`src/rtl/eater_loader_pkg.sv`:
```
// Shared types and constants for the 8-bit computer RAM loader.
// States, default write timing and the byte width.
package eater_loader_pkg;

    localparam int BYTE_W     = 8;
    localparam int DEF_DEPTH  = 16;
    localparam int DEF_ADDR_W = 4;
    localparam int DEF_SETUP  = 1;
    localparam int DEF_WR     = 2;
    localparam int DEF_HOLD   = 1;

    typedef enum logic [2:0] {
        IDLE,
        WAIT_BYTE,
        SETUP,
        WRITE,
        HOLD,
        FINISH
    } ld_state_e;

    typedef logic [DEF_ADDR_W-1:0] ld_addr_t;

    function automatic int max3(input int a, input int b, input int c);
        int m;
        m = (a > b) ? a : b;
        return (m > c) ? m : c;
    endfunction

endpackage

```
`src/rtl/eater_phase_timer.sv`:
```
// Loadable down-counter timing the setup, write and hold phases.
// len is the phase length minus one; expired marks the last cycle.
module eater_phase_timer #(
    parameter int CNT_W = 2
) (
    input  logic             clk,
    input  logic             rst_n,
    input  logic             load,
    input  logic [CNT_W-1:0] len,
    output logic             expired
);

    logic [CNT_W-1:0] cnt;

    always_ff @(posedge clk or negedge rst_n) begin
        if (!rst_n) begin
            cnt <= '0;
        end else if (load) begin
            cnt <= len;
        end else if (cnt != '0) begin
            cnt <= cnt - 1'b1;
        end
    end

    assign expired = (cnt == '0);

endmodule

```
`src/rtl/eater_ram_loader.sv`:
```
// Streams program bytes into the 8-bit computer's RAM through its
// programming pins, one setup/strobe/hold sequence per address.
module eater_ram_loader
    import eater_loader_pkg::*;
#(
    parameter int DEPTH        = DEF_DEPTH,
    parameter int ADDR_W       = DEF_ADDR_W,
    parameter int SETUP_CYCLES = DEF_SETUP,
    parameter int WR_CYCLES    = DEF_WR,
    parameter int HOLD_CYCLES  = DEF_HOLD
) (
    input  logic              clk,
    input  logic              rst_n,
    input  logic              start,
    input  logic              abort,
    input  logic [BYTE_W-1:0] byte_in,
    input  logic              byte_valid,
    output logic              byte_ready,
    output logic              prog_mode,
    output logic [ADDR_W-1:0] addr,
    output logic [BYTE_W-1:0] data,
    output logic              wr_en,
    output logic              busy,
    output logic              done
);

    localparam int MAX_LEN = max3(SETUP_CYCLES, WR_CYCLES, HOLD_CYCLES);
    localparam int CNT_W   = (MAX_LEN > 1) ? $clog2(MAX_LEN) : 1;

    localparam logic [CNT_W-1:0] SETUP_LEN = CNT_W'(SETUP_CYCLES - 1);
    localparam logic [CNT_W-1:0] WR_LEN    = CNT_W'(WR_CYCLES - 1);
    localparam logic [CNT_W-1:0] HOLD_LEN  = CNT_W'(HOLD_CYCLES - 1);
    localparam logic [ADDR_W-1:0] LAST     = ADDR_W'(DEPTH - 1);

    ld_state_e        state;
    ld_state_e        state_n;
    logic             t_load;
    logic [CNT_W-1:0] t_len;
    logic             t_expired;
    logic             xfer;

    assign xfer = byte_valid & byte_ready;

    eater_phase_timer #(
        .CNT_W(CNT_W)
    ) u_timer (
        .clk    (clk),
        .rst_n  (rst_n),
        .load   (t_load),
        .len    (t_len),
        .expired(t_expired)
    );

    always_comb begin
        state_n = state;
        t_load  = 1'b0;
        t_len   = '0;
        if (abort) begin
            state_n = IDLE;
        end else begin
            unique case (state)
                IDLE:      if (start) state_n = WAIT_BYTE;
                WAIT_BYTE: if (xfer) state_n = SETUP;
                SETUP:     if (t_expired) state_n = WRITE;
                WRITE:     if (t_expired) state_n = HOLD;
                HOLD: begin
                    if (t_expired) begin
                        state_n = (addr == LAST) ? FINISH : WAIT_BYTE;
                    end
                end
                FINISH:    state_n = IDLE;
                default:   state_n = IDLE;
            endcase
        end
        // Each new phase reloads the timer with its own length.
        t_load = (state_n != state);
        unique case (state_n)
            SETUP:   t_len = SETUP_LEN;
            WRITE:   t_len = WR_LEN;
            HOLD:    t_len = HOLD_LEN;
            default: t_len = '0;
        endcase
    end

    always_ff @(posedge clk or negedge rst_n) begin
        if (!rst_n) begin
            state      <= IDLE;
            prog_mode  <= 1'b0;
            addr       <= '0;
            data       <= '0;
            wr_en      <= 1'b0;
            byte_ready <= 1'b0;
            busy       <= 1'b0;
            done       <= 1'b0;
        end else begin
            state      <= state_n;
            busy       <= (state_n != IDLE);
            byte_ready <= (state_n == WAIT_BYTE);
            wr_en      <= (state_n == WRITE);
            done       <= (state_n == FINISH);
            prog_mode  <= state_n inside {WAIT_BYTE, SETUP, WRITE, HOLD};
            if (state_n == IDLE) begin
                addr <= '0;
            end else if (state == HOLD && state_n == WAIT_BYTE) begin
                addr <= addr + 1'b1;
            end
            if (state == WAIT_BYTE && state_n == SETUP) begin
                data <= byte_in;
            end
        end
    end

endmodule

```
`config.mk`:
```
export PLATFORM = ihp-sg13g2
export DESIGN_NAME = eater_ram_loader
export DESIGN_NICKNAME = d
export VERILOG_FILES = /design/src/rtl/eater_loader_pkg.sv /design/src/rtl/eater_phase_timer.sv /design/src/rtl/eater_ram_loader.sv
export SDC_FILE = /design/constraint.sdc
export NUM_CORES = 1
export LEC_CHECK = 0
export BUFFER_PORTS_ARGS = -buffer_cell sg13g2_buf_2
export CORE_AREA = 22 22 85 88
export DETAILED_ROUTE_END_ITERATION = 7
export DIE_AREA = 0 0 107 110
export PLACE_DENSITY = 0.79
export SKIP_LAST_GASP = 1
export SLEW_MARGIN = 20
export SYNTH_ARGS = -nofsm -noshare
export SYNTH_HDL_FRONTEND = slang
export SYNTH_SLANG_ARGS = --single-unit
```
`constraint.sdc`:
```
create_clock -name clk -period 3 [get_ports clk]
set_input_delay 0.15 -clock clk [delete_from_list [all_inputs] [get_ports clk]]
set_output_delay 0.15 -clock clk [all_outputs]
set_load 0.03 [all_outputs]
```
==> results of run 1 <==
-- synthesized netlist by cell type, drive strengths merged --
library cell	instances
a21o	1
a21oi	1
a22oi	3
and2	3
and3	3
buf	4
dfrbpq	21
inv	7
mux2	8
nand2	5
nand2b	2
nand3	1
nand3b	3
nor2	5
nor2b	6
nor3	5
nor4	4
o21ai	9
or2	1
or3	1
xor2	1
-- cells by family after synthesis --
family / count (synthesis)
compound gates: 14
xor+xnor: 1
buf+inv: 11
flops: 21
mux: 8
simple gates: 39
-- area by class of cell --
type / instances / area, um2
clock inverter: 3 / 16.3
inverter: 7 / 39.9
timing repair buffer: 34 / 299
fill: 227 / 1930
multi-input combinational: 62 / 686
clock buffer: 5 / 45.4
sequential: 21 / 1030
-- path summary, 6_finish.rpt --
check                                      end  slack (ns)                 from  cells after the start
hold reg to reg            data[0]$_DFFE_PN0P_        0.33  data[0]$_DFFE_PN0P_                      1
setup / recovery           addr[1]$_DFFE_PN0P_        1.71   state[1]$_DFF_PN0_                      6
max in group asynchronous       busy$_DFF_PN0_        2.50                rst_n                      2
hold / removal             prog_mode$_DFF_PN0_        0.10                abort                      2
min in group asynchronous   state[0]$_DFF_PN0_        0.21                rst_n                      1
setup reg to reg           addr[1]$_DFFE_PN0P_        1.71   state[1]$_DFF_PN0_                      6
-- registers in the layout (all words and copies together) (netlist names) --
| name | flops |
|---|---|
| addr | 4 |
| prog_mode | 1 |
| wr_en | 1 |
| state | 3 |
| u_timer.cnt | 1 |
| busy | 1 |
| done | 1 |
| data | 8 |
| byte_ready | 1 |
-- metal layers --
layer / up-vias / routed length, um
Metal1: 415 / -
Metal2: 367 / 1510
Metal5: - / 0
Metal4: 0 / 39
Metal3: 10 / 1720
-- power breakdown --
group	internal [mW]	switching, mW
sequential	0.442	0.0142
combinational	0.0548	0.0808
clock	0.0363	0.0606
-- metrics by stage --
| stage | setup slack, ns | util |
|---|---|---|
| floorplan | 1.94 | - |
| global placement | 1.83 | 0.508 |
| detailed placement | 1.73 | 0.508 |
| CTS | 1.71 | 0.524 |
| global route | 1.60 | 0.524 |
| finish | 1.71 | 0.524 |
==> impl_results.html, run 1 <==
<table>
<tr><th>Metric</th><th>Value</th></tr>
<tr><th colspan="2">Flow run</th></tr>
<tr><td>Max Cap Violations</td><td>0</td></tr>
<tr><th colspan="2">Placed design</th></tr>
<tr><td>GP Congestion</td><td>0.477</td></tr>
<tr><td>HPWL reported at the end of detailed placement</td><td>2.66 mm</td></tr>
<tr><td>Area after DPL</td><td>between 2000 and 2500 um2</td></tr>
<tr><td>Number of cells after detailed placement</td><td>124</td></tr>
<tr><td>IO Port Bufs</td><td>29</td></tr>
<tr><th colspan="2">Run status</th></tr>
<tr><td>Outcome</td><td>completed</td></tr>
<tr><th colspan="2">Timing</th></tr>
<tr><td>Worst-margin pin slew</td><td>around 0.44 ns</td></tr>
<tr><td>Final setup fails</td><td>0</td></tr>
<tr><td>Final Critical Period</td><td>~1.3 ns</td></tr>
<tr><td>Count of final max-slew check failures</td><td>0</td></tr>
<tr><td>Final Hold Vio Count</td><td>0</td></tr>
<tr><td>Upper clock frequency limit</td><td>0.776 GHz</td></tr>
<tr><td>RSZ-0062 raised after global routing</td><td>no</td></tr>
<tr><td>Max-fanout violation count</td><td>0</td></tr>
<tr><td>Fin Clk Skew</td><td>0.00713 ns</td></tr>
<tr><td>Total negative setup slack</td><td>0 ns</td></tr>
<tr><td>Hold WS</td><td>about 0.10 ns</td></tr>
<tr><td>Share of the cycle needed by the critical path after routing</td><td>0.429</td></tr>
<tr><td>Relative max-transition margin</td><td>0.827</td></tr>
<tr><th colspan="2">Synthesis</th></tr>
<tr><td>Count of mapped cells out of synthesis</td><td>94</td></tr>
<tr><td>Share of synthesized cell area in and, or, nand and nor gates</td><td>0.213</td></tr>
<tr><td>Yosys top cell area share</td><td>0.561</td></tr>
<tr><td>Cells taking the most area after synthesis</td><td>dfrbpq_1, mux2_1, o21ai_1</td></tr>
<tr><td>Avg Cell Area, Syn</td><td>slightly below 20 um2</td></tr>
<tr><td>Xor-xnor portion of the synthesized cell area</td><td>0.00792</td></tr>
<tr><td>Number of library cell types mapped by synthesis</td><td>28</td></tr>
<tr><td>Dominant combinational cell family by area after synthesis</td><td>simple AND/OR/NAND/NOR gates</td></tr>
<tr><td>Fraction of the mapped netlist area in compound gates</td><td>0.0742</td></tr>
<tr><td>Multiplexer share of the synthesized area</td><td>0.0792</td></tr>
<tr><td>Cell type with the largest total area after synthesis</td><td>dfrbpq_1</td></tr>
<tr><td>Synthesized area</td><td>1830 um2</td></tr>
<tr><td>Yosys warning total</td><td>1</td></tr>
<tr><td>Net count after synthesis</td><td>107</td></tr>
<tr><td>Flop and latch count out of synthesis</td><td>21</td></tr>
<tr><td>Sequential element share of the synthesized area</td><td>0.561</td></tr>
<tr><th colspan="2">Floorplanning</th></tr>
<tr><td>Die area</td><td>11800 um2</td></tr>
<tr><td>Ports</td><td>30</td></tr>
<tr><td>Die width</td><td>107 um</td></tr>
<tr><td>N_taps</td><td>0</td></tr>
<tr><td>Die height</td><td>roughly 110 um</td></tr>
<tr><td>Core Box Area</td><td>4040 um2</td></tr>
<tr><td>Starting density of the core</td><td>0.454</td></tr>
<tr><td>Row count</td><td>17</td></tr>
<tr><th colspan="2">Global route</th></tr>
<tr><td>Vias in the first global route</td><td>790</td></tr>
<tr><td>Metal4 usage</td><td>0</td></tr>
<tr><td>Pin count of the biggest net entering global routing</td><td>9</td></tr>
<tr><td>Overall Global Routing Usage</td><td>0.0393</td></tr>
<tr><td>Number of antenna violations at the first check in global routing</td><td>0</td></tr>
<tr><td>First-pass GRT wire length</td><td>roughly 4.9 mm</td></tr>
<tr><td>Most used routing layer</td><td>Metal2</td></tr>
<tr><td>Global Route Metal2 Usage</td><td>0.0866</td></tr>
<tr><td>GRT overflow</td><td>0</td></tr>
<tr><td>Metal3 Usage GRT</td><td>0.0717</td></tr>
<tr><th colspan="2">Critical path</th></tr>
<tr><td>Worst-path cell chain</td><td>buf_1, nor2b_1, a22oi_1, o21ai_1, o21ai_1, a22oi_1</td></tr>
<tr><td>Worst Path Arrival</td><td>1.36 ns</td></tr>
<tr><td>Nature of the critical path startpoint</td><td>flop</td></tr>
<tr><td>Data required time at the worst endpoint</td><td>3.07 ns</td></tr>
<tr><td>Critical-path cell with the highest stage delay</td><td>o21ai_1</td></tr>
<tr><td>Type of destination of the critical path</td><td>flop</td></tr>
<tr><td>Startpoint-to-endpoint class of the critical path</td><td>reg2reg</td></tr>
<tr><td>Buffers &amp; Inverters on Critical Path</td><td>1</td></tr>
<tr><td>Critical path's top delay family</td><td>compound AO/OA/AOI/OAI gates</td></tr>
<tr><td>Delay of the slowest cell on the worst path</td><td>0.26 ns</td></tr>
<tr><td>Max FO, Critical Path</td><td>6</td></tr>
<tr><th colspan="2">Clock network</th></tr>
<tr><td>Setup Buffers After CTS</td><td>0</td></tr>
<tr><td>CTS buffer count</td><td>5</td></tr>
<tr><td># clock sinks</td><td>21</td></tr>
<tr><td>CTS H-tree lvls</td><td>2</td></tr>
<tr><td>Clk pin slew, worst setup/hold paths</td><td>0.07 ns</td></tr>
<tr><td>Cts repair resizes</td><td>0</td></tr>
<tr><td>Master cell of the clock root buffer</td><td>buf_2</td></tr>
<tr><td>Maximum clock path buffer count</td><td>2</td></tr>
<tr><td>Hold buffer count at cts</td><td>0</td></tr>
<tr><td>Later-pin clock latency in the skew report</td><td>0.20 ns</td></tr>
<tr><td>TritonCTS clock tree</td><td>built</td></tr>
<tr><th colspan="2">Finish</th></tr>
<tr><td>Area overhead of the layout relative to synthesis</td><td>15.4%</td></tr>
<tr><td>NumNets Final</td><td>144</td></tr>
<tr><td>Most common library cell in the layout ignoring fill and taps</td><td>buf_2</td></tr>
<tr><td>Commonest cells after routing, fill and taps aside</td><td>buf_2, dfrbpq_1, inv_1, o21ai_1, mux2_1</td></tr>
<tr><td>Number of antenna cells inserted</td><td>0</td></tr>
<tr><td>Share of post-route cells with drive strength above 1</td><td>0.318</td></tr>
<tr><td>Design Area, Final</td><td>~2100 um2</td></tr>
<tr><td>Non-Filler Instances</td><td>between 100 and 150</td></tr>
<tr><th colspan="2">Route</th></tr>
<tr><td>Post-DRT Antenna Nets</td><td>0</td></tr>
<tr><td>Detailed router's first-iteration violation count</td><td>103</td></tr>
<tr><td>Remaining DRCs</td><td>0</td></tr>
<tr><td>Per-cell routed wire length</td><td>24.7 um</td></tr>
<tr><td>Mean number of vias per cell</td><td>~6.0</td></tr>
<tr><td>Detailed-router iteration count before antenna repair</td><td>4</td></tr>
<tr><td>Wirelength, routed</td><td>3.26 mm</td></tr>
<tr><td>Routed via count</td><td>just under 800</td></tr>
<tr><th colspan="2">Power and ir drop</th></tr>
<tr><td>Sum of internal, switching and leakage power</td><td>between 0.6 and 0.7 mW</td></tr>
<tr><td>Worst supply voltage drop on vdd</td><td>1180 uV</td></tr>
<tr><td>Leakage power</td><td>131 nW</td></tr>
<tr><td>P per Cell Area</td><td>about 330 nW/um2</td></tr>
<tr><th colspan="2">Hold path</th></tr>
<tr><td>Worst hold-check path type</td><td>in2reg</td></tr>
</table>
Note: power is estimated with default switching activity, not from simulation.
==> run 2, diff against run 1 <==
==> constraint.sdc (replaced) <==
create_clock -name clk -period 1.2 [get_ports clk]
set_input_delay 0.06 -clock clk [delete_from_list [all_inputs] [get_ports clk]]
set_output_delay 0.06 -clock clk [all_outputs]
set_load 0.03 [all_outputs]
==> impl_results.html, run 2 (synthesis results as in run 1) <==
<table>
<tr><th>Metric</th><th>Value</th></tr>
<tr><th colspan="2">Flow run</th></tr>
<tr><td>Max Cap Violations</td><td>0 (unchanged)</td></tr>
<tr><th colspan="2">Global route</th></tr>
<tr><td>Vias in the first global route</td><td>844 (+6.8%)</td></tr>
<tr><td>Global Route Metal2 Usage</td><td>0.103 (+0.0159)</td></tr>
<tr><td>GRT overflow</td><td>0 (unchanged)</td></tr>
<tr><td>Overall Global Routing Usage</td><td>0.0421 (+0.00279)</td></tr>
<tr><td>Most used routing layer</td><td>Metal2</td></tr>
<tr><td>Metal4 usage</td><td>0 (unchanged)</td></tr>
<tr><td>Number of antenna violations at the first check in global routing</td><td>0 (unchanged)</td></tr>
<tr><td>First-pass GRT wire length</td><td>5.28 mm (+7.3%)</td></tr>
<tr><td>Pin count of the biggest net entering global routing</td><td>9 (unchanged)</td></tr>
<tr><td>Metal3 Usage GRT</td><td>0.0691 (-0.00255)</td></tr>
<tr><th colspan="2">Timing</th></tr>
<tr><td>Final Critical Period</td><td>1.15 ns (-0.141 ns)</td></tr>
<tr><td>RSZ-0062 raised after global routing</td><td>yes</td></tr>
<tr><td>Final setup fails</td><td>0 (unchanged)</td></tr>
<tr><td>Share of the cycle needed by the critical path after routing</td><td>0.956 (+0.527)</td></tr>
<tr><td>Final Hold Vio Count</td><td>0 (unchanged)</td></tr>
<tr><td>Count of final max-slew check failures</td><td>0 (unchanged)</td></tr>
<tr><td>Worst setup margin</td><td>0.0525 ns (-1.66 ns)</td></tr>
<tr><td>Max-fanout violation count</td><td>0 (unchanged)</td></tr>
<tr><td>Hold WS</td><td>0.0164 ns (-0.0876 ns)</td></tr>
<tr><td>Upper clock frequency limit</td><td>0.871 GHz (+12%)</td></tr>
<tr><td>Worst-margin pin slew</td><td>0.220 ns (-0.215 ns)</td></tr>
<tr><td>Relative max-transition margin</td><td>0.912 (+0.0858)</td></tr>
<tr><td>Fin Clk Skew</td><td>0.0106 ns (+0.00348 ns)</td></tr>
<tr><td>Total negative setup slack</td><td>0 ns (unchanged)</td></tr>
<tr><th colspan="2">Critical path</th></tr>
<tr><td>Count of cells along the worst register-to-register path</td><td>7 (+1)</td></tr>
<tr><td>Critical path's top delay family</td><td>buffers and inverters</td></tr>
<tr><td>Nature of the critical path startpoint</td><td>flop</td></tr>
<tr><td>Startpoint-to-endpoint class of the critical path</td><td>reg2reg</td></tr>
<tr><td>Delay of the slowest cell on the worst path</td><td>0.24 ns (-0.02 ns)</td></tr>
<tr><td>Critical-path cell with the highest stage delay</td><td>dfrbpq_1</td></tr>
<tr><td>Critical register-to-register path startpoint</td><td>state[1]$_DFF_PN0_</td></tr>
<tr><td>Max FO, Critical Path</td><td>7 (+1)</td></tr>
<tr><td>Number of cells on the critical path</td><td>7 (+1)</td></tr>
<tr><td>Most used cell along the critical path</td><td>nor3_1</td></tr>
<tr><td>Worst-path cell chain</td><td>buf_4, nor2b_1, a22oi_1, o21ai_1, buf_1, nor3_1, nor3_1</td></tr>
<tr><td>Buffers &amp; Inverters on Critical Path</td><td>2 (+1)</td></tr>
<tr><td>Worst Setup EP</td><td>prog_mode$_DFF_PN0_</td></tr>
<tr><td>Type of destination of the critical path</td><td>flop</td></tr>
<tr><td>Terminus of the critical flop-to-flop path</td><td>prog_mode$_DFF_PN0_</td></tr>
<tr><td>Worst Path Arrival</td><td>1.22 ns (-0.14 ns)</td></tr>
<tr><td>Worst setup path startpoint</td><td>state[1]$_DFF_PN0_</td></tr>
<tr><td>Data required time at the worst endpoint</td><td>1.27 ns (-1.80 ns)</td></tr>
<tr><td>Reg2Reg Setup Slack</td><td>0.05 ns (-1.66 ns)</td></tr>
<tr><th colspan="2">Route</th></tr>
<tr><td>Metal4 wire length</td><td>49 um (+26%)</td></tr>
<tr><td>Metal3 Routed Length</td><td>1.79 mm (+4.1%)</td></tr>
<tr><td>Wirelength, routed</td><td>3.58 mm (+9.8%)</td></tr>
<tr><td>WL Metal2</td><td>1.75 mm (+16%)</td></tr>
<tr><td>Routed via count</td><td>825 (+4.2%)</td></tr>
<tr><td>Per-cell routed wire length</td><td>25.4 um (+2.8%)</td></tr>
<tr><td>Post-DRT Antenna Nets</td><td>0 (unchanged)</td></tr>
<tr><td>Mean number of vias per cell</td><td>5.85 (-2.5%)</td></tr>
<tr><td>Remaining DRCs</td><td>0 (unchanged)</td></tr>
<tr><td>Detailed-router iteration count before antenna repair</td><td>4 (unchanged)</td></tr>
<tr><td>Detailed router's first-iteration violation count</td><td>89 (-14%)</td></tr>
<tr><th colspan="2">Finish</th></tr>
<tr><td>Number of antenna cells inserted</td><td>0 (unchanged)</td></tr>
<tr><td>NumNets Final</td><td>153 (+6.3%)</td></tr>
<tr><td>Design Area, Final</td><td>2220 um2 (+5.0%)</td></tr>
<tr><td>Largest Register</td><td>data</td></tr>
<tr><td>Number of fillers in the final layout</td><td>222 (-2.2%)</td></tr>
<tr><td>Most common library cell in the layout ignoring fill and taps</td><td>buf_2</td></tr>
<tr><td>Core Util, Final</td><td>0.550 (+0.0260)</td></tr>
<tr><td>Non-Filler Instances</td><td>141 (+6.8%)</td></tr>
<tr><td>Largest registers ranked by flip-flop count</td><td>data x8, addr x4, state x3</td></tr>
<tr><td>Share of post-route cells with drive strength above 1</td><td>0.340 (+0.0222)</td></tr>
<tr><td>Max reg flops</td><td>8 (unchanged)</td></tr>
<tr><td>Area overhead of the layout relative to synthesis</td><td>21.2%</td></tr>
<tr><td>Commonest cells after routing, fill and taps aside</td><td>buf_2, dfrbpq_1, buf_1</td></tr>
<tr><th colspan="2">Placed design</th></tr>
<tr><td>Area after DPL</td><td>2090 um2 (+1.8%)</td></tr>
<tr><td>GP Congestion</td><td>0.477 (about the same)</td></tr>
<tr><td>Place WS</td><td>-0.0123 ns (-1.75 ns)</td></tr>
<tr><td>HPWL reported at the end of detailed placement</td><td>2.74 mm (+3.3%)</td></tr>
<tr><td>Number of cells after detailed placement</td><td>129 (+4.0%)</td></tr>
<tr><td>IO Port Bufs</td><td>29 (unchanged)</td></tr>
<tr><th colspan="2">Floorplanning</th></tr>
<tr><td>N_taps</td><td>0 (unchanged)</td></tr>
<tr><td>Ports</td><td>30 (unchanged)</td></tr>
<tr><td>Row count</td><td>17 (unchanged)</td></tr>
<tr><td>Core Box Area</td><td>4040 um2 (unchanged)</td></tr>
<tr><td>Starting density of the core</td><td>0.454 (unchanged)</td></tr>
<tr><td>Die height</td><td>110 um (unchanged)</td></tr>
<tr><td>Die area</td><td>11800 um2 (unchanged)</td></tr>
<tr><td>Die width</td><td>107 um (unchanged)</td></tr>
<tr><th colspan="2">Power and ir drop</th></tr>
<tr><td>Net switching component of the power</td><td>0.393 mW (+150%)</td></tr>
<tr><td>Leakage power</td><td>127 nW (-2.9%)</td></tr>
<tr><td>Part of the total power dissipated in the clock network</td><td>0.142 (about the same)</td></tr>
<tr><td>Combinational power share</td><td>0.197 (about the same)</td></tr>
<tr><td>Sum of internal, switching and leakage power</td><td>1.73 mW (+150%)</td></tr>
<tr><td>P per Cell Area</td><td>779 nW/um2 (+140%)</td></tr>
<tr><td>Internal power</td><td>1.34 mW (+150%)</td></tr>
<tr><td>Worst supply voltage drop on vdd</td><td>3530 uV (+200%)</td></tr>
<tr><td>Sequential share of power</td><td>0.661 (about the same)</td></tr>
<tr><td>Switching share of power</td><td>0.227 (+0.000962)</td></tr>
<tr><th colspan="2">Clock network</th></tr>
<tr><td>Later-pin clock latency in the skew report</td><td>0.20 ns (about the same)</td></tr>
<tr><td>Maximum clock path buffer count</td><td>2 (unchanged)</td></tr>
<tr><td>CTS buffer count</td><td>5 (unchanged)</td></tr>
<tr><td>Master cell of the clock root buffer</td><td>buf_2</td></tr>
<tr><td># clock sinks</td><td>21 (unchanged)</td></tr>
<tr><td>TritonCTS clock tree</td><td>built</td></tr>
<tr><td>Clk pin slew, worst setup/hold paths</td><td>0.06 ns (about the same)</td></tr>
<tr><td>CTS H-tree lvls</td><td>2 (unchanged)</td></tr>
<tr><th colspan="2">Run status</th></tr>
<tr><td>Outcome</td><td>completed</td></tr>
<tr><th colspan="2">Hold path</th></tr>
<tr><td>Worst hold-check path type</td><td>in2reg</td></tr>
</table>
-- run 2: how the worst min path moves through the flow --
stage / startpoint / to / slack, ns / cells after the start
4_1_cts: abort / prog_mode$_DFF_PN0_ / 0.008 / 2
3_5_place_dp: abort / prog_mode$_DFF_PN0_ / 0.22 / 2
6_report: abort / prog_mode$_DFF_PN0_ / 0.02 / 2
3_3_place_gp: abort / prog_mode$_DFF_PN0_ / 0.22 / 2
5_1_grt: abort / prog_mode$_DFF_PN0_ / 0.007 / 2
2_1_floorplan: abort / prog_mode$_DFF_PN0_ / 0.12 / 1
-- run 2: layout make-up --
type	instances	area [um2]	share of cell area
Sequential cell	21	1030	0.464
Multi-Input combinational cell	62	715	0.322
Timing Repair Buffer	43	374	0.168
Clock inverter	3	16.3	0.00735
Inverter	7	39.9	0.0180
Clock buffer	5	45.4	0.0204
-- run 2: power by group through the flow --
stage                     Combinational (mW)  Sequential, mW  Clock, mW
after floorplan                        0.103            1.26          0
after global placement                 0.338            1.16          0
after detailed placement               0.340            1.16          0
after CTS                              0.344            1.15      0.248
after global routing                   0.363            1.15      0.272
final                                  0.341            1.14      0.245
-- run 2: metal layers --
layer,vias to the layer above,share of wire
Metal1,431,-
Metal2,384,0.49
Metal3,10,0.50
Metal4,0,0.014
Metal5,-,0
-- run 2: what timing repair did --
| item | in CTS | in global routing |
|---|---|---|
| setup endpoints to repair | 1 | 7 |
| hold buffers | 0 | 0 |
| pin swaps | 1 | 0 |
| setup buffers | 2 | 2 |
| resized for setup | 0 | 6 |
==> run 3, diff against run 2 <==
--- a/config.mk
+++ b/config.mk
@@ -7,6 +7,7 @@
 export LEC_CHECK = 0
 export BUFFER_PORTS_ARGS = -buffer_cell sg13g2_buf_2
 export CORE_AREA = 22 22 85 88
+export CTS_BUF_LIST = sg13g2_buf_8
 export DETAILED_ROUTE_END_ITERATION = 7
 export DIE_AREA = 0 0 107 110
 export PLACE_DENSITY = 0.79
@@ -15,3 +16,4 @@
 export SYNTH_ARGS = -nofsm -noshare
 export SYNTH_HDL_FRONTEND = slang
 export SYNTH_SLANG_ARGS = --single-unit
+export TNS_END_PERCENT = 20
==> impl_results.html, run 3 (synthesis results as in run 1) <==
<table>
<tr><th>Metric</th><th>Value</th></tr>
<tr><th colspan="2">Power and ir drop</th></tr>
<tr><td>Leakage power</td><td>125 nW (-1.6%)</td></tr>
<tr><td>P per Cell Area</td><td>870 nW/um2 (+12%)</td></tr>
<tr><td>Worst supply voltage drop on vdd</td><td>9060 uV (+160%)</td></tr>
<tr><th colspan="2">Route</th></tr>
<tr><td>Post-DRT Antenna Nets</td><td>0 (unchanged)</td></tr>
<tr><td>Detailed router's first-iteration violation count</td><td>84 (-5.6%)</td></tr>
<tr><td>Remaining DRCs</td><td>0 (unchanged)</td></tr>
<tr><td>Wirelength, routed</td><td>3.53 mm (-1.4%)</td></tr>
<tr><td>Detailed-router iteration count before antenna repair</td><td>4 (unchanged)</td></tr>
<tr><td>Routed via count</td><td>814 (-1.3%)</td></tr>
<tr><td>Per-cell routed wire length</td><td>25.1 um (-1.4%)</td></tr>
<tr><td>Mean number of vias per cell</td><td>5.77 (-1.3%)</td></tr>
<tr><th colspan="2">Hold path</th></tr>
<tr><td>Worst hold-check path type</td><td>in2reg</td></tr>
<tr><th colspan="2">Finish</th></tr>
<tr><td>Area overhead of the layout relative to synthesis</td><td>24.9%</td></tr>
<tr><td>Commonest cells after routing, fill and taps aside</td><td>buf_2, dfrbpq_1, buf_1</td></tr>
<tr><td>Largest Register</td><td>data</td></tr>
<tr><td>Largest registers ranked by flip-flop count</td><td>data x8, addr x4, state x3</td></tr>
<tr><td>Share of post-route cells with drive strength above 1</td><td>0.340 (unchanged)</td></tr>
<tr><td>Most common library cell in the layout ignoring fill and taps</td><td>buf_2</td></tr>
<tr><td>Max reg flops</td><td>8 (unchanged)</td></tr>
<tr><td>Number of antenna cells inserted</td><td>0 (unchanged)</td></tr>
<tr><td>Design Area, Final</td><td>2290 um2 (+3.0%)</td></tr>
<tr><td>NumNets Final</td><td>153 (unchanged)</td></tr>
<tr><th colspan="2">Global route</th></tr>
<tr><td>Number of antenna violations at the first check in global routing</td><td>0 (unchanged)</td></tr>
<tr><td>Overall Global Routing Usage</td><td>0.0429 (+0.000809)</td></tr>
<tr><td>First-pass GRT wire length</td><td>5.34 mm (+1.1%)</td></tr>
<tr><td>GRT overflow</td><td>0 (unchanged)</td></tr>
<tr><td>Pin count of the biggest net entering global routing</td><td>9 (unchanged)</td></tr>
<tr><td>Vias in the first global route</td><td>858 (+1.7%)</td></tr>
<tr><th colspan="2">Timing</th></tr>
<tr><td>Count of final max-slew check failures</td><td>0 (unchanged)</td></tr>
<tr><td>Final Critical Period</td><td>1.14 ns (-0.00611 ns)</td></tr>
<tr><td>Relative max-transition margin</td><td>0.910 (-0.00223)</td></tr>
<tr><td>RSZ-0062 raised after global routing</td><td>yes</td></tr>
<tr><td>Upper clock frequency limit</td><td>0.876 GHz (+0.54%)</td></tr>
<tr><td>Fin Clk Skew</td><td>0.00215 ns (-0.00847 ns)</td></tr>
<tr><td>Max-fanout violation count</td><td>0 (unchanged)</td></tr>
<tr><td>Final Hold Vio Count</td><td>0 (unchanged)</td></tr>
<tr><td>Final setup fails</td><td>0 (unchanged)</td></tr>
<tr><td>Hold WS</td><td>0.0834 ns (+0.0670 ns)</td></tr>
<tr><td>Worst-margin pin slew</td><td>0.226 ns (+0.00559 ns)</td></tr>
<tr><td>Share of the cycle needed by the critical path after routing</td><td>0.951 (-0.00510)</td></tr>
<tr><th colspan="2">Placed design</th></tr>
<tr><td>IO Port Bufs</td><td>29 (unchanged)</td></tr>
<tr><td>GP Congestion</td><td>0.477 (unchanged)</td></tr>
<tr><td>HPWL reported at the end of detailed placement</td><td>2.74 mm (unchanged)</td></tr>
<tr><td>Area after DPL</td><td>2090 um2 (unchanged)</td></tr>
<tr><th colspan="2">Clock network</th></tr>
<tr><td>CTS H-tree lvls</td><td>2 (unchanged)</td></tr>
<tr><td>TritonCTS clock tree</td><td>built</td></tr>
<tr><td>Later-pin clock latency in the skew report</td><td>0.14 ns (-0.06 ns)</td></tr>
<tr><td>Master cell of the clock root buffer</td><td>buf_8</td></tr>
<tr><td>CTS buffer count</td><td>5 (unchanged)</td></tr>
<tr><td>Maximum clock path buffer count</td><td>2 (unchanged)</td></tr>
<tr><td>Clk pin slew, worst setup/hold paths</td><td>0.03 ns (-0.03 ns)</td></tr>
<tr><td>Hold buffer count at cts</td><td>0 (unchanged)</td></tr>
<tr><td># clock sinks</td><td>21 (unchanged)</td></tr>
<tr><th colspan="2">Floorplanning</th></tr>
<tr><td>Die height</td><td>110 um (unchanged)</td></tr>
<tr><td>N_taps</td><td>0 (unchanged)</td></tr>
<tr><td>Core Box Area</td><td>4040 um2 (unchanged)</td></tr>
<tr><td>Starting density of the core</td><td>0.454 (unchanged)</td></tr>
<tr><td>Die width</td><td>107 um (unchanged)</td></tr>
<tr><td>Row count</td><td>17 (unchanged)</td></tr>
<tr><td>Die area</td><td>11800 um2 (unchanged)</td></tr>
<tr><td>Ports</td><td>30 (unchanged)</td></tr>
<tr><th colspan="2">Flow run</th></tr>
<tr><td>Max Cap Violations</td><td>0 (unchanged)</td></tr>
<tr><th colspan="2">Critical path</th></tr>
<tr><td>Data required time at the worst endpoint</td><td>1.21 ns (-0.06 ns)</td></tr>
<tr><td>Type of destination of the critical path</td><td>flop</td></tr>
<tr><td>Worst Path Arrival</td><td>1.15 ns (-0.07 ns)</td></tr>
<tr><td>Max FO, Critical Path</td><td>7 (unchanged)</td></tr>
<tr><td>Startpoint-to-endpoint class of the critical path</td><td>reg2reg</td></tr>
<tr><td>Nature of the critical path startpoint</td><td>flop</td></tr>
<tr><th colspan="2">Run status</th></tr>
<tr><td>Outcome</td><td>completed</td></tr>
</table>
-- run 3: per-layer routing --
layer	track usage	wire length, um	up-vias
Metal3	0.0694	1720	13
Metal2	0.106	1750	365
Metal1	-	-	436
Metal5	0	0	-
Metal4	0	67	0
-- run 3: repair_timing --
action / CTS / global route
setup buffers: 2 / 2
pin swaps: 1 / 0
setup endpoints to repair: 1 / 7
resized for setup: 0 / 5
-- run 3: stage by stage --
stage	power, mW	setup TNS, ns	setup slack, ns	std cells	util
2_1_floorplan	1.37	0	0.136	94	-
3_3_place_gp	1.49	0	0.0653	129	0.517
3_5_place_dp	1.50	-0.0123	-0.0123	129	0.517
4_1_cts	2.00	0	0.0263	139	0.555
5_1_grt	2.05	-0.0591	-0.0253	141	0.566
6_report	1.99	0	0.0587	141	0.566
-- run 3: worst paths after layout --
| check | to | slack, ns | from | cells after the start |
|---|---|---|---|---|
| min in group asynchronous | state[0]$_DFF_PN0_ | 0.14 | rst_n | 1 |
| max in group asynchronous | data[1]$_DFFE_PN0P_ | 0.76 | rst_n | 2 |
| worst max-delay path | prog_mode$_DFF_PN0_ | 0.06 | state[1]$_DFF_PN0_ | 7 |
| worst min-delay path | prog_mode$_DFF_PN0_ | 0.08 | abort | 2 |
| worst max register to register | prog_mode$_DFF_PN0_ | 0.06 | state[1]$_DFF_PN0_ | 7 |
| worst min register to register | data[6]$_DFFE_PN0P_ | 0.32 | data[6]$_DFFE_PN0P_ | 1 |
-- run 3: area by class of cell --
class / instances / area [um2]
clock buffers: 5 / 118
repair buffers: 43 / 368
flip-flops and latches: 21 / 1030
multi-input cells: 62 / 715
inverters: 7 / 39.9
clock inverters: 3 / 16.3
fillers: 216 / 1750
-- run 3: critical path, stage by stage (launching register included) --
cell and delay, ns:
dfrbpq_1 0.21, buf_2 0.13, nor2b_1 0.08, a22oi_1 0.15, o21ai_1 0.10, buf_1 0.13, and2_2 0.10, nor3_1 0.10
-- run 3: report_power, final --
group	internal (mW)	total [mW]	switching [mW]
Combinational	0.141	0.341	0.200
Sequential	1.11	1.15	0.0400
Clock	0.314	0.495	0.180
